--- config.mk ---
export PLATFORM = asap7
export DESIGN_NAME = fxu_rs_flat
export DESIGN_NICKNAME = d
export VERILOG_FILES = /design/src/rtl/fxu_pkg.sv /design/src/rtl/fxu_rs_if.sv /design/src/rtl/fxu_rs_rr_pick.sv /design/src/rtl/fxu_rs.sv /design/src/flat_wrapper.sv
export SDC_FILE = /design/constraint.sdc
export NUM_CORES = 1
export LEC_CHECK = 0
export BUFFER_PORTS_ARGS = -buffer_cell BUFx2_ASAP7_75t_R
export CAP_MARGIN = 20
export CORE_MARGIN = 1.5
export CORE_UTILIZATION = 45
export CORNER = TC
export CTS_BUF_LIST = BUFx8_ASAP7_75t_R
export DETAILED_ROUTE_END_ITERATION = 16
export PLACE_DENSITY_LB_ADDON = 0.15
export SKIP_CTS_REPAIR_TIMING = 1
export SLEW_MARGIN = 25
export SYNTH_ARGS = -nofsm -noshare
export SYNTH_HDL_FRONTEND = slang
export SYNTH_HIERARCHICAL = 1
export SYNTH_MINIMUM_KEEP_SIZE = 0
export SYNTH_SLANG_ARGS = --single-unit
--- constraint.sdc ---
# times in ps, capacitances in fF
create_clock -name clk -period 660 [get_ports clk]
set_input_delay 66 -clock clk [delete_from_list [all_inputs] [get_ports clk]]
set_output_delay 66 -clock clk [all_outputs]
set_load 1 [all_outputs]
--- src/rtl/fxu_pkg.sv ---
// Shared FXU definitions: opcodes, datapath widths and the reservation-station
// entry record. Also imported by the FXU and the other RS banks.
package fxu_pkg;

  localparam int TAG_W  = 6;
  localparam int DATA_W = 16;
  localparam int OP_W   = 4;

  localparam logic [OP_W-1:0] OP_MOV = 4'd0;
  localparam logic [OP_W-1:0] OP_ADD = 4'd1;
  localparam logic [OP_W-1:0] OP_JEQ = 4'd6;

  typedef enum logic [1:0] {
    FREE,
    WAIT,
    READY,
    ISSUED
  } rs_state_e;

  typedef struct packed {
    rs_state_e          state;
    logic [OP_W-1:0]    op;
    logic               rdy0;
    logic               rdy1;
    logic [TAG_W-1:0]   tag0;
    logic [TAG_W-1:0]   tag1;
    logic [DATA_W-1:0]  val0;
    logic [DATA_W-1:0]  val1;
  } rs_entry_t;

  localparam rs_entry_t RS_ENTRY_RESET = '{
    state: FREE,
    op:    '0,
    rdy0:  1'b0,
    rdy1:  1'b0,
    tag0:  '0,
    tag1:  '0,
    val0:  '0,
    val1:  '0
  };

endpackage

--- src/rtl/fxu_rs_if.sv ---
// Dispatch, CDB and issue signals of one FXU reservation-station bank.
// master: dispatch/CDB/FXU side; slave: the RS bank itself.
interface fxu_rs_if;
  import fxu_pkg::*;

  logic                disp_valid;
  logic [OP_W-1:0]     disp_op;
  logic                disp_rdy0;
  logic                disp_rdy1;
  logic [TAG_W-1:0]    disp_tag0;
  logic [TAG_W-1:0]    disp_tag1;
  logic [DATA_W-1:0]   disp_val0;
  logic [DATA_W-1:0]   disp_val1;
  logic                disp_ready;
  logic [TAG_W-1:0]    disp_rs_num;

  logic                cdb_valid;
  logic [TAG_W-1:0]    cdb_rs_num;
  logic [DATA_W-1:0]   cdb_data;

  logic                fxu_busy;
  logic                fxu_valid;
  logic [TAG_W-1:0]    fxu_rs_num;
  logic [OP_W-1:0]     fxu_op;
  logic [DATA_W-1:0]   fxu_val0;
  logic [DATA_W-1:0]   fxu_val1;

  modport master (
    output disp_valid, disp_op, disp_rdy0, disp_rdy1, disp_tag0, disp_tag1,
           disp_val0, disp_val1, cdb_valid, cdb_rs_num, cdb_data, fxu_busy,
    input  disp_ready, disp_rs_num, fxu_valid, fxu_rs_num, fxu_op,
           fxu_val0, fxu_val1
  );

  modport slave (
    input  disp_valid, disp_op, disp_rdy0, disp_rdy1, disp_tag0, disp_tag1,
           disp_val0, disp_val1, cdb_valid, cdb_rs_num, cdb_data, fxu_busy,
    output disp_ready, disp_rs_num, fxu_valid, fxu_rs_num, fxu_op,
           fxu_val0, fxu_val1
  );

endinterface

--- src/rtl/fxu_rs_rr_pick.sv ---
// Round-robin picker: grants the first requester after last_i, wrapping
// from N-1 back to 0. Purely combinational.
module rr_pick #(
  parameter int N     = 4,
  parameter int IDX_W = $clog2(N)
) (
  input  logic [N-1:0]     req_i,
  input  logic [IDX_W-1:0] last_i,
  output logic [N-1:0]     grant_o,
  output logic             valid_o
);

  always_comb begin
    logic [IDX_W-1:0] idx;
    // NOTE: every always_comb output gets a default first so no path leaves
    // it unassigned, which is what would otherwise infer a latch.
    grant_o = '0;
    valid_o = 1'b0;
    idx     = '0;
    for (int k = 1; k <= N; k++) begin
      idx = IDX_W'((int'(last_i) + k) % N);
      if (!valid_o && req_i[idx]) begin
        grant_o[idx] = 1'b1;
        valid_o      = 1'b1;
      end
    end
  end

endmodule

--- src/rtl/fxu_rs.sv ---
// FXU reservation-station bank: captures operands from the CDB, issues one
// ready entry per cycle round-robin, and holds each tag until its broadcast.
module fxu_rs
  import fxu_pkg::*;
#(
  parameter int NRS     = 4,
  parameter int RS_BASE = 0
) (
  input  logic    clk,
  input  logic    reset,
  fxu_rs_if.slave rs
);

  localparam int IDX_W = $clog2(NRS);

  rs_entry_t         entry_q [NRS];
  rs_entry_t         entry_d [NRS];
  logic [IDX_W-1:0]  last_q, last_d;
  logic              fxu_valid_q, fxu_valid_d;
  logic [TAG_W-1:0]  fxu_rs_num_q, fxu_rs_num_d;
  logic [OP_W-1:0]   fxu_op_q, fxu_op_d;
  logic [DATA_W-1:0] fxu_val0_q, fxu_val0_d;
  logic [DATA_W-1:0] fxu_val1_q, fxu_val1_d;

  logic [NRS-1:0]    free_vec;
  logic [NRS-1:0]    ready_vec;
  logic [NRS-1:0]    grant;
  logic              grant_valid;
  logic [IDX_W-1:0]  free_idx;
  logic [IDX_W-1:0]  grant_idx;
  logic              disp_fire;
  logic              issue;
  rs_entry_t         sel_entry;

  function automatic logic [TAG_W-1:0] tag_of(input int idx);
    return TAG_W'(RS_BASE + idx);
  endfunction

  rr_pick #(.N(NRS), .IDX_W(IDX_W)) u_pick (
    .req_i   (ready_vec),
    .last_i  (last_q),
    .grant_o (grant),
    .valid_o (grant_valid)
  );

  // Output decode: depends on registered entry state only, never on the CDB.
  always_comb begin
    free_vec  = '0;
    ready_vec = '0;
    free_idx  = '0;
    grant_idx = '0;
    for (int i = NRS - 1; i >= 0; i--) begin
      free_vec[i]  = (entry_q[i].state == FREE);
      ready_vec[i] = (entry_q[i].state == READY);
      if (entry_q[i].state == FREE) free_idx = IDX_W'(i);
      if (grant[i]) grant_idx = IDX_W'(i);
    end
  end

  assign disp_fire = rs.disp_valid && (|free_vec);
  assign issue     = grant_valid && !rs.fxu_busy;
  assign sel_entry = entry_q[grant_idx];

  // Next-state for every entry's FSM.
  always_comb begin
    entry_d = entry_q;
    for (int i = 0; i < NRS; i++) begin
      unique case (entry_q[i].state)
        FREE: begin
          if (disp_fire && free_idx == IDX_W'(i)) begin
            entry_d[i].op   = rs.disp_op;
            entry_d[i].tag0 = rs.disp_tag0;
            entry_d[i].tag1 = rs.disp_tag1;
            entry_d[i].rdy0 = rs.disp_rdy0 ||
                              (rs.cdb_valid && rs.cdb_rs_num == rs.disp_tag0);
            entry_d[i].rdy1 = rs.disp_rdy1 ||
                              (rs.cdb_valid && rs.cdb_rs_num == rs.disp_tag1);
            entry_d[i].val0 = rs.disp_rdy0 ? rs.disp_val0 : rs.cdb_data;
            entry_d[i].val1 = rs.disp_rdy1 ? rs.disp_val1 : rs.cdb_data;
            entry_d[i].state = (entry_d[i].rdy0 && entry_d[i].rdy1) ? READY : WAIT;
          end
        end
        WAIT: begin
          if (!entry_q[i].rdy0 && rs.cdb_valid && rs.cdb_rs_num == entry_q[i].tag0) begin
            entry_d[i].rdy0 = 1'b1;
            entry_d[i].val0 = rs.cdb_data;
          end
          if (!entry_q[i].rdy1 && rs.cdb_valid && rs.cdb_rs_num == entry_q[i].tag1) begin
            entry_d[i].rdy1 = 1'b1;
            entry_d[i].val1 = rs.cdb_data;
          end
          if (entry_d[i].rdy0 && entry_d[i].rdy1) entry_d[i].state = READY;
        end
        READY: begin
          if (issue && grant[i]) entry_d[i].state = ISSUED;
        end
        ISSUED: begin
          if (rs.cdb_valid && rs.cdb_rs_num == tag_of(i)) entry_d[i].state = FREE;
        end
      endcase
    end
  end

  // Issue register next-state: payload holds its last value when idle.
  always_comb begin
    last_d       = last_q;
    fxu_valid_d  = issue;
    fxu_rs_num_d = fxu_rs_num_q;
    fxu_op_d     = fxu_op_q;
    fxu_val0_d   = fxu_val0_q;
    fxu_val1_d   = fxu_val1_q;
    if (issue) begin
      last_d       = grant_idx;
      fxu_rs_num_d = tag_of(int'(grant_idx));
      fxu_op_d     = sel_entry.op;
      fxu_val0_d   = sel_entry.val0;
      fxu_val1_d   = sel_entry.val1;
    end
  end

  always_ff @(posedge clk or posedge reset) begin
    if (reset) begin
      // NOTE: the whole entry array is reset, not just the state field, so the
      // issue mux never forwards X payload from a never-written entry.
      for (int i = 0; i < NRS; i++) entry_q[i] <= RS_ENTRY_RESET;
      last_q       <= '0;
      fxu_valid_q  <= 1'b0;
      fxu_rs_num_q <= '0;
      fxu_op_q     <= '0;
      fxu_val0_q   <= '0;
      fxu_val1_q   <= '0;
    end else begin
      // NOTE: non-blocking assignments here so every register samples the
      // pre-edge value of every other register, independent of statement order.
      entry_q      <= entry_d;
      last_q       <= last_d;
      fxu_valid_q  <= fxu_valid_d;
      fxu_rs_num_q <= fxu_rs_num_d;
      fxu_op_q     <= fxu_op_d;
      fxu_val0_q   <= fxu_val0_d;
      fxu_val1_q   <= fxu_val1_d;
    end
  end

  assign rs.disp_ready  = |free_vec;
  assign rs.disp_rs_num = tag_of(int'(free_idx));
  assign rs.fxu_valid   = fxu_valid_q;
  assign rs.fxu_rs_num  = fxu_rs_num_q;
  assign rs.fxu_op      = fxu_op_q;
  assign rs.fxu_val0    = fxu_val0_q;
  assign rs.fxu_val1    = fxu_val1_q;

endmodule

--- src/flat_wrapper.sv ---
// flat-port wrapper written by rule: the top's interface ports become plain ports
module fxu_rs_flat import fxu_pkg::*;
#(
  parameter int NRS     = 4,
  parameter int RS_BASE = 0
)
  (clk, reset, rs_disp_valid, rs_disp_op, rs_disp_rdy0, rs_disp_rdy1, rs_disp_tag0, rs_disp_tag1, rs_disp_val0, rs_disp_val1, rs_cdb_valid, rs_cdb_rs_num, rs_cdb_data, rs_fxu_busy, rs_disp_ready, rs_disp_rs_num, rs_fxu_valid, rs_fxu_rs_num, rs_fxu_op, rs_fxu_val0, rs_fxu_val1);
  fxu_rs_if rs_i ();
  input  logic clk;
  input  logic reset;
  input wire logic [$bits(rs_i.disp_valid)-1:0] rs_disp_valid;
  input wire logic [$bits(rs_i.disp_op)-1:0] rs_disp_op;
  input wire logic [$bits(rs_i.disp_rdy0)-1:0] rs_disp_rdy0;
  input wire logic [$bits(rs_i.disp_rdy1)-1:0] rs_disp_rdy1;
  input wire logic [$bits(rs_i.disp_tag0)-1:0] rs_disp_tag0;
  input wire logic [$bits(rs_i.disp_tag1)-1:0] rs_disp_tag1;
  input wire logic [$bits(rs_i.disp_val0)-1:0] rs_disp_val0;
  input wire logic [$bits(rs_i.disp_val1)-1:0] rs_disp_val1;
  input wire logic [$bits(rs_i.cdb_valid)-1:0] rs_cdb_valid;
  input wire logic [$bits(rs_i.cdb_rs_num)-1:0] rs_cdb_rs_num;
  input wire logic [$bits(rs_i.cdb_data)-1:0] rs_cdb_data;
  input wire logic [$bits(rs_i.fxu_busy)-1:0] rs_fxu_busy;
  output wire logic [$bits(rs_i.disp_ready)-1:0] rs_disp_ready;
  output wire logic [$bits(rs_i.disp_rs_num)-1:0] rs_disp_rs_num;
  output wire logic [$bits(rs_i.fxu_valid)-1:0] rs_fxu_valid;
  output wire logic [$bits(rs_i.fxu_rs_num)-1:0] rs_fxu_rs_num;
  output wire logic [$bits(rs_i.fxu_op)-1:0] rs_fxu_op;
  output wire logic [$bits(rs_i.fxu_val0)-1:0] rs_fxu_val0;
  output wire logic [$bits(rs_i.fxu_val1)-1:0] rs_fxu_val1;
  assign rs_i.disp_valid = rs_disp_valid;
  assign rs_i.disp_op = rs_disp_op;
  assign rs_i.disp_rdy0 = rs_disp_rdy0;
  assign rs_i.disp_rdy1 = rs_disp_rdy1;
  assign rs_i.disp_tag0 = rs_disp_tag0;
  assign rs_i.disp_tag1 = rs_disp_tag1;
  assign rs_i.disp_val0 = rs_disp_val0;
  assign rs_i.disp_val1 = rs_disp_val1;
  assign rs_i.cdb_valid = rs_cdb_valid;
  assign rs_i.cdb_rs_num = rs_cdb_rs_num;
  assign rs_i.cdb_data = rs_cdb_data;
  assign rs_i.fxu_busy = rs_fxu_busy;
  assign rs_disp_ready = rs_i.disp_ready;
  assign rs_disp_rs_num = rs_i.disp_rs_num;
  assign rs_fxu_valid = rs_i.fxu_valid;
  assign rs_fxu_rs_num = rs_i.fxu_rs_num;
  assign rs_fxu_op = rs_i.fxu_op;
  assign rs_fxu_val0 = rs_i.fxu_val0;
  assign rs_fxu_val1 = rs_i.fxu_val1;
  fxu_rs #(.NRS(NRS), .RS_BASE(RS_BASE)) u_core (.clk(clk), .reset(reset), .rs(rs_i));
endmodule
==> results.txt, run 1 <==
status: complete, no violations
Rel. slew slack: 42.0%
Hold WC Path Type: primary input to register
Iter 0 DRT Violations: 569
WL M3: 2730 µm
row count: 79
CTS tree: built
root buffer cell: BUFx8
CP cell instances: INVx1 -> NAND2x1 -> INVx1 -> INVx3 -> AO21x1 -> AO32x1 -> NOR2x1 -> OR3x1 -> BUFx3 -> OR3x1 -> OA211x2 -> AOI21x1
Setup TNS Final: 0 ps
M2 Routed Length: 2080 µm
GRT Resource Usage Total: 10.9%
dpl hpwl: 3570 µm
worst clock skew: 7.68 ps
pre-CTS setup slack: 149 ps
Mapped Area: 209 µm²
VDD IR max: 7.49 mV
synth-to-layout area growth: 11.7%
Overflow after GRT: 0
Pre-antenna DRT Iters: 4
first-pass GRT wire length: 8440 µm
Max-Cap Viols: 0
final hold slack: 6.67 ps
CP Max Fanout: 21
number of distinct library cells after synthesis: 45
Detail Route M4 WL: 744 µm
ys flop type: DFFASRHQNx1
Ports: 127
Antenna Cells: 0
share of layout cells above drive strength 1: 28.4%
FFs w/ async S/R, synth: 100%
Pwr Total: 0.00274 W
Post-layout nets: 1,856
R2R cell count: 12
power per cell area: 11,700 nW/µm²
CP max-delay cell: DFFASRHQNx1
Post-Route WL: 5760 µm
I/O Buffers: 118
synth warn: 34
Setup violations, final: 0
Seq/Total Area, Yosys: 44.7%
fin. max-slew vios: 0
Least-Margin Pin Slew: 185 ps
TritonCTS Buffers: 31
dominant cell type by area after synthesis: DFFASRHQNx1
Avg WL per Cell: 2.94 µm
largest net degree at the start of global routing: 90
Clock Tree Buf Depth: 3
setup slack after layout: 137 ps
initial core utilization: 45.6%
Die Area: 604 µm²
core region area: 460 µm²
Synth top cells by count: 247 x DFFASRHQNx1, 167 x INVx1, 162 x AO21x1
final hold viol count: 0
number of global-route vias before repair: 14,039
Worst EP required: 721 ps
critical path type: register to register
Post-Synthesis Cells: 1,475
RSZ-0062 raised after global routing: false
synth top area cells: DFFASRHQNx1 45%, AO21x1 6.8%, AO32x1 5.5%, OA21x2 5.2%, AND2x2 3.7%
Die Ht: 24.6 µm
Startpoint Class: register
via count: 16,142
Avg Inst Size Synth: 0.142 µm²
Die X: 24.6 µm
Layout Utilization: 50.9%
Clock Latency Late Sink: 89 ps
arrival time at the worst endpoint: 584 ps
register bit total from synthesis: 247
Final min period: 523 ps
Max Clock Freq: 1.91 GHz
final worst path period share: 79.2%
H-tree level count: 1
most instantiated library cell after synthesis: DFFASRHQNx1
worst hold path depth: 2
total leakage power: 152 nW
RePlAce Congestion: 0.580
Clock Sinks: 247
Reg clk slew, reported paths: 16 ps
CP max stage delay: 75 ps
vias per cell: 8.25
Final ANT Viol Nets: 0
CP Capture Type: register
post-synth top area share: 44.7%
DRC viols: 0
==> flip-flops by register name, summed over array words and instances (netlist names) <==
name                  cells
u_core/rs.fxu_rs_num      2
u_core/rs.fxu_op          4
u_core/rs.fxu_val0       16
u_core/rs.fxu_val1       16
u_core/rs.fxu_valid       1
u_core/entry_q          208
==> critical path, delay by kind of cell (launching register included) <==
kind	cells	cell delay, ps
simple gates	4	150
buf+inv	4	149
compound gates	4	105
flops	1	75
==> layout by cell type, fill, tap and decap left out, drive strengths merged, types with 39 or more instances in the layout <==
cell / count
AO32: 99
AO221: 39
NAND2: 87
XOR2: 44
DFFASRHQN: 247
AND2: 91
AND3: 49
OR3: 45
INV: 181
OA211: 40
BUF: 179
TIEHI: 247
OA21: 106
AO21: 182
AOI21: 44
NOR2: 45
==> cell families after synthesis <==
| kind of cell | after synthesis | share of synthesized area, % |
|---|---|---|
| compound gates | 544 | 28.2 |
| other cells | 2 | 0.0418 |
| flops | 247 | 44.7 |
| buf+inv | 290 | 8.46 |
| xor+xnor | 48 | 3.71 |
| simple gates | 344 | 14.9 |
==> metal layers <==
layer / global-route usage (%) / share of wire (%) / vias up
M5: 2.37 / 3.6 / 4
M4: 3.36 / 13 / 186
M2: 26.1 / 36 / 8997
M7: 0 / 0 / -
M1: - / - / 5527
M3: 21.8 / 47 / 1428
M6: 0 / 0 / 0
==> through the flow <==
stage          instances  instance area [µm²]
2_1_floorplan       1728                  221
3_3_place_gp        1900                  225
6_report            1956                  234
5_1_grt             1956                  234
4_1_cts             1952                  233
3_5_place_dp        1900                  225
==> worst paths after layout <==
check / slack (ps) / from / endpoint
worst max-delay path: 137 / u_core/entry_q[155] / u_core/rs.fxu_val1[13]
worst min-delay path: 7 / rs_disp_op[0] / u_core/entry_q[46]
worst max register to register: 137 / u_core/entry_q[155] / u_core/rs.fxu_val1[13]
worst min register to register: 57 / u_core/rs.fxu_val1[12] / u_core/rs.fxu_val1[12]
max in group asynchronous: 446 / reset / u_core/entry_q[76]
min in group asynchronous: 11 / reset / u_core/rs.fxu_op[1]
==> final cells by class <==
cell class,instances,area [µm²]
clock buffers,39,6.82
well taps,158,4.61
flip-flops and latches,247,93.6
inverters,168,7.45
tie cells,255,11.2
multi-input cells,936,98.0
repair buffers,140,11.5
clock inverters,13,0.714
fillers,2467,226
==> where the power goes <==
part	total, W	leakage (nW)	internal (W)	switching [W]
Clock	0.000368	9.90	0.000203	0.000165
Sequential	0.000909	43.9	0.000745	0.000163
Combinational	0.00146	98.6	0.000754	0.000708
Power figures use the tool's default switching activity.
==> inputs of run 2 (changes only) <==
- clock period: 660 -> 520 ps (I/O delays scaled with it)
==> results.txt, run 2 (same netlist as run 1, synthesis figures left out) <==
CP max-delay cell: DFFASRHQNx1
register bank with the most flops: u_core/entry_q
worst clock skew: 5.55 ps
root buffer cell: BUFx8
placed cells: 1,910
GRT Resource Usage Total: 10.9%
Overflow after GRT: 0
Die Ht: 24.6 µm
Final ANT Viol Nets: 0
Setup TNS Final: 0 ps
row count: 79
CTS tree: built
Hold WC Path Type: primary input to register
Post-Route WL: 5700 µm
CP max stage delay: 59 ps
RePlAce Congestion: 0.565
VDD IR max: 6.28 mV
critical path type: register to register
Max Clock Freq: 2.14 GHz
Layout fillers: 2,428
Setup violations, final: 0
Largest register FFs: 208
Hold Path End: u_core/entry_q[134]
fin. max-slew vios: 0
DRC viols: 0
Die X: 24.6 µm
Startpoint Class: register
Least-Margin Pin Slew: 181 ps
Antenna Cells: 0
worst hold path depth: 2
Clock Sinks: 247
total leakage power: 155 nW
R2R cell count: 13
number of global-route vias before repair: 13,902
synth-to-layout area growth: 12.6%
I/O Buffers: 118
power per cell area: 14,800 nW/µm²
arrival time at the worst endpoint: 530 ps
Pre-antenna DRT Iters: 5
final hold viol count: 0
dpl hpwl: 3550 µm
share of layout cells above drive strength 1: 29.5%
Clock Latency Late Sink: 87 ps
Iter 0 DRT Violations: 463
RSZ-0062 raised after global routing: false
RR Endpoint: u_core/rs.fxu_val1[12]
Ports: 127
reg2reg setup slack: 54 ps
Final min period: 466 ps
vias per cell: 8.12
final hold slack: 5.37 ps
Rel. slew slack: 43.4%
Layout Utilization: 51.3%
CP Capture Type: register
TritonCTS Buffers: 31
Max-Cap Viols: 0
CP cell instances: INVx1 -> NAND2x1 -> INVx1 -> INVx3 -> AO21x1 -> AO32x1 -> INVx1 -> OA21x2 -> BUFx6f -> AND2x2 -> OR3x1 -> OA211x2 -> AOI21x1
commonest cells after routing, fill and taps aside: 247 x DFFASRHQNx1, 247 x TIEHIx1, 173 x INVx1, 162 x AO21x1, 136 x BUFx2
Worst EP required: 584 ps
Final Instance Count excl. Fillers: 1,986
Post-layout nets: 1,881
FF-to-FF Start: u_core/entry_q[155]
first-pass GRT wire length: 8390 µm
status: complete, no violations
Die Area: 604 µm²
initial core utilization: 45.6%
final worst path period share: 89.7%
CP Max Fanout: 34
Hold Crit Start: rs_cdb_data[14]
via count: 16,126
Reg clk slew, reported paths: 16 ps
Clock Tree Buf Depth: 3
most numerous cell on the critical path: INVx1
largest net degree at the start of global routing: 95
H-tree level count: 1
Avg WL per Cell: 2.87 µm
core region area: 460 µm²
-- run 2: critical path, delay by kind of cell, from the launching register on --
kind            cells  cell delay, ps
compound gates      5             157
buf+inv             5             139
simple gates        3              77
flops               1              59
-- run 2: how the worst max path moves through the flow --
stage	startpoint	end	slack [ps]	cells after the start
final	u_core/entry_q[155]	u_core/rs.fxu_val1[12]	54	13
after detailed placement	u_core/entry_q[155]	u_core/rs.fxu_val1[12]	60	13
after floorplan	u_core/entry_q[155]	u_core/rs.fxu_op[3]	89	15
after global placement	u_core/entry_q[155]	u_core/rs.fxu_op[0]	65	13
after global routing	u_core/entry_q[155]	u_core/rs.fxu_val1[12]	39	13
after CTS	u_core/entry_q[155]	u_core/rs.fxu_val1[9]	61	13
-- run 2: through the flow --
stage | power, W | worst slack (ps) | area (µm²)
6_report | 0.00350 | 53.5 | 236
5_1_grt | 0.00362 | 38.7 | 236
4_1_cts | 0.00348 | 61.4 | 234
3_5_place_dp | 0.00302 | 59.8 | 226
3_3_place_gp | 0.00300 | 65.4 | 226
2_1_floorplan | 0.00277 | 89.4 | 221
-- run 2: cell type report --
type                    instances  area (µm²)  area share, %
clock inverters                19        1.06          0.451
clock buffers                  38        6.65           2.82
repair buffers                165        13.3           5.63
inverters                     168        7.45           3.16
well taps                     158        4.61           1.95
tie cells                     255        11.2           4.73
multi-input cells             936        98.0           41.6
flip-flops and latches        247        93.6           39.7
-- run 2: power breakdown --
part           total, W  leakage (nW)  internal, W  switching, W
combinational   0.00188           101     0.000969      0.000914
sequential      0.00114          43.9     0.000946      0.000197
clock          0.000471          9.97     0.000255      0.000216
total           0.00350           155      0.00217       0.00133
-- run 2: layer usage --
metal / track usage, % / routed length (µm) / vias up
M2: 26.3 / 2060 / 9005
M3: 21.5 / 2710 / 1390
M1: - / - / 5583
M7: 0 / 0 / -
M5: 1.82 / 150 / 6
M6: 0 / 1 / 0
M4: 3.66 / 781 / 142
==> inputs of run 3 (changes only) <==
- CELL_PAD_IN_SITES_DETAIL_PLACEMENT: default -> 1
- CELL_PAD_IN_SITES_GLOBAL_PLACEMENT: default -> 1
- CORE_ASPECT_RATIO: default -> 0.5
- CORE_MARGIN: 1.5 -> 1
==> results.txt, run 3 (same netlist as run 1, synthesis figures left out) <==
M2 GRT Util: 29.9%
reg2reg setup slack: 16 ps
initial core utilization: 45.5%
vias per cell: 8.41
Least-Margin Pin Slew: 179 ps
H-tree level count: 1
register bank with the most flops: u_core/entry_q
FF-to-FF Start: u_core/entry_q[155]
Worst path depth: 13
VDD IR max: 7.32 mV
DRC viols: 0
Worst EP required: 583 ps
final worst path period share: 96.9%
synth-to-layout area growth: 12.2%
root buffer cell: BUFx8
CTS tree: built
setup slack after layout: 15.9 ps
largest net degree at the start of global routing: 106
Pre-antenna DRT Iters: 4
number of global-route vias before repair: 15,251
total leakage power: 154 nW
power per cell area: 14,900 nW/µm²
Clock Tree Buf Depth: 3
Worst Setup EP: u_core/rs.fxu_val1[11]
Pwr Total: 0.00350 W
TritonCTS Buffers: 28
Clock Latency Late Sink: 86 ps
worst clock skew: 6.66 ps
commonest cells after routing, fill and taps aside: 247 x DFFASRHQNx1, 247 x TIEHIx1, 173 x INVx1, 162 x AO21x1, 136 x BUFx2
Die Area: 561 µm²
Layout fillers: 3,114
status: complete, no violations
Antenna Cells: 0
busiest layer in global routing: M2
Avg WL per Cell: 3.00 µm
CP max-delay cell: DFFASRHQNx1
Setup TNS Final: 0 ps
critical path type: register to register
Max Clock Freq: 1.98 GHz
Die X: 32.5 µm
fin. max-slew vios: 0
I/O Buffers: 118
Final min period: 504 ps
Hold WC Path Type: primary input to register
Reg clk slew, reported paths: 17 ps
CP max stage delay: 76 ps
arrival time at the worst endpoint: 567 ps
Die Ht: 17.3 µm
share of layout cells above drive strength 1: 29.4%
GRT M3 Usage: 25.6%
Largest register FFs: 208
row count: 56
GR Layer Usage M4: 2.62%
first-pass GRT wire length: 8800 µm
CP Capture Type: register
Max-Cap Viols: 0
Setup violations, final: 0
RSZ-0062 raised after global routing: false
Startpoint Class: register
Post-Route WL: 5900 µm
Overflow after GRT: 0
via count: 16,536
Critical Path Source: u_core/entry_q[155]
RePlAce Congestion: 0.572
final hold viol count: 0
dpl hpwl: 3820 µm
GRT Resource Usage Total: 12.3%
pre-CTS setup slack: 40.0 ps
Final ANT Viol Nets: 0
CP Buf/Inv Count: 5
top cell family by delay on the critical path: buffers and inverters
Post-layout nets: 1,883
most numerous cell on the critical path: INVx1
final hold slack: 6.10 ps
Clock Sinks: 247
CP Max Fanout: 72
Rel. slew slack: 44.0%
CP cell instances: INVx1 -> NAND2x1 -> INVx1 -> INVx3 -> AO21x1 -> AO32x1 -> INVx1 -> OA21x2 -> BUFx6f -> AND2x2 -> OR3x1 -> OA211x2 -> AOI21x1
core region area: 460 µm²
RR Endpoint: u_core/rs.fxu_val1[11]
Ports: 127
R2R cell count: 13
Iter 0 DRT Violations: 495
-- run 3: changes by cell type in the layout (fill, tap and decap cells not counted) --
| cell | before | now |
|---|---|---|
| BUFx6f | 6 | 4 |
| INVx3 | 3 | 2 |
| BUFx3 | 21 | 29 |
| BUFx10 | 1 | 0 |
| INVx4 | 1 | 0 |
| INVx2 | 9 | 4 |
-- run 3: layout make-up --
type,count,area (µm²),area share (%)
Clock buffer,38,6.65,2.83
Clock inverter,12,0.612,0.260
Inverter,168,7.45,3.17
Multi-Input combinational cell,936,98.0,41.7
Sequential cell,247,93.6,39.8
Tap cell,141,4.11,1.75
Tie cell,255,11.2,4.74
Timing Repair Buffer,170,13.5,5.73
-- run 3: through the flow --
step | cells | util (%) | cell area, µm²
CTS | 1948 | 50.7 | 233
global placement | 1898 | 49.1 | 226
finish | 1967 | 51.0 | 235
detailed placement | 1898 | 49.1 | 226
floorplan | 1728 | - | 221
global route | 1967 | 51.0 | 235
-- run 3: tightest hold or removal path: stages --
cell     delay, ps
BUFx2           25
OAI22x1         17
AOI22x1         11
-- run 3: worst min path at each step --
stage                     cells after the start              startpoint  slack (ps)                      to
after detailed placement                      1  u_core/rs.fxu_val1[12]          58  u_core/rs.fxu_val1[12]
after CTS                                     2           rs_disp_op[2]         -11     u_core/entry_q[204]
after global routing                          2          rs_cdb_data[5]           1     u_core/entry_q[125]
final                                         3           rs_disp_valid           6     u_core/entry_q[201]
after global placement                        1   u_core/rs.fxu_val1[3]          58   u_core/rs.fxu_val1[3]
after floorplan                               1     u_core/rs.fxu_op[0]          56     u_core/rs.fxu_op[0]
-- run 3: metal layers --
| layer | share of wire [%] | wire [µm] |
|---|---|---|
| M7 | 0 | 0 |
| M5 | 2.6 | 151 |
| M4 | 12 | 705 |
| M6 | 0 | 0 |
| M3 | 49 | 2900 |
| M2 | 36 | 2140 |
-- run 3: where the power goes --
part | switching, W | internal, W | leakage, nW
Clock | 0.000209 | 0.000251 | 9.53
Sequential | 0.000202 | 0.000945 | 43.9
Combinational | 0.000927 | 0.000968 | 101
Total | 0.00134 | 0.00216 | 154
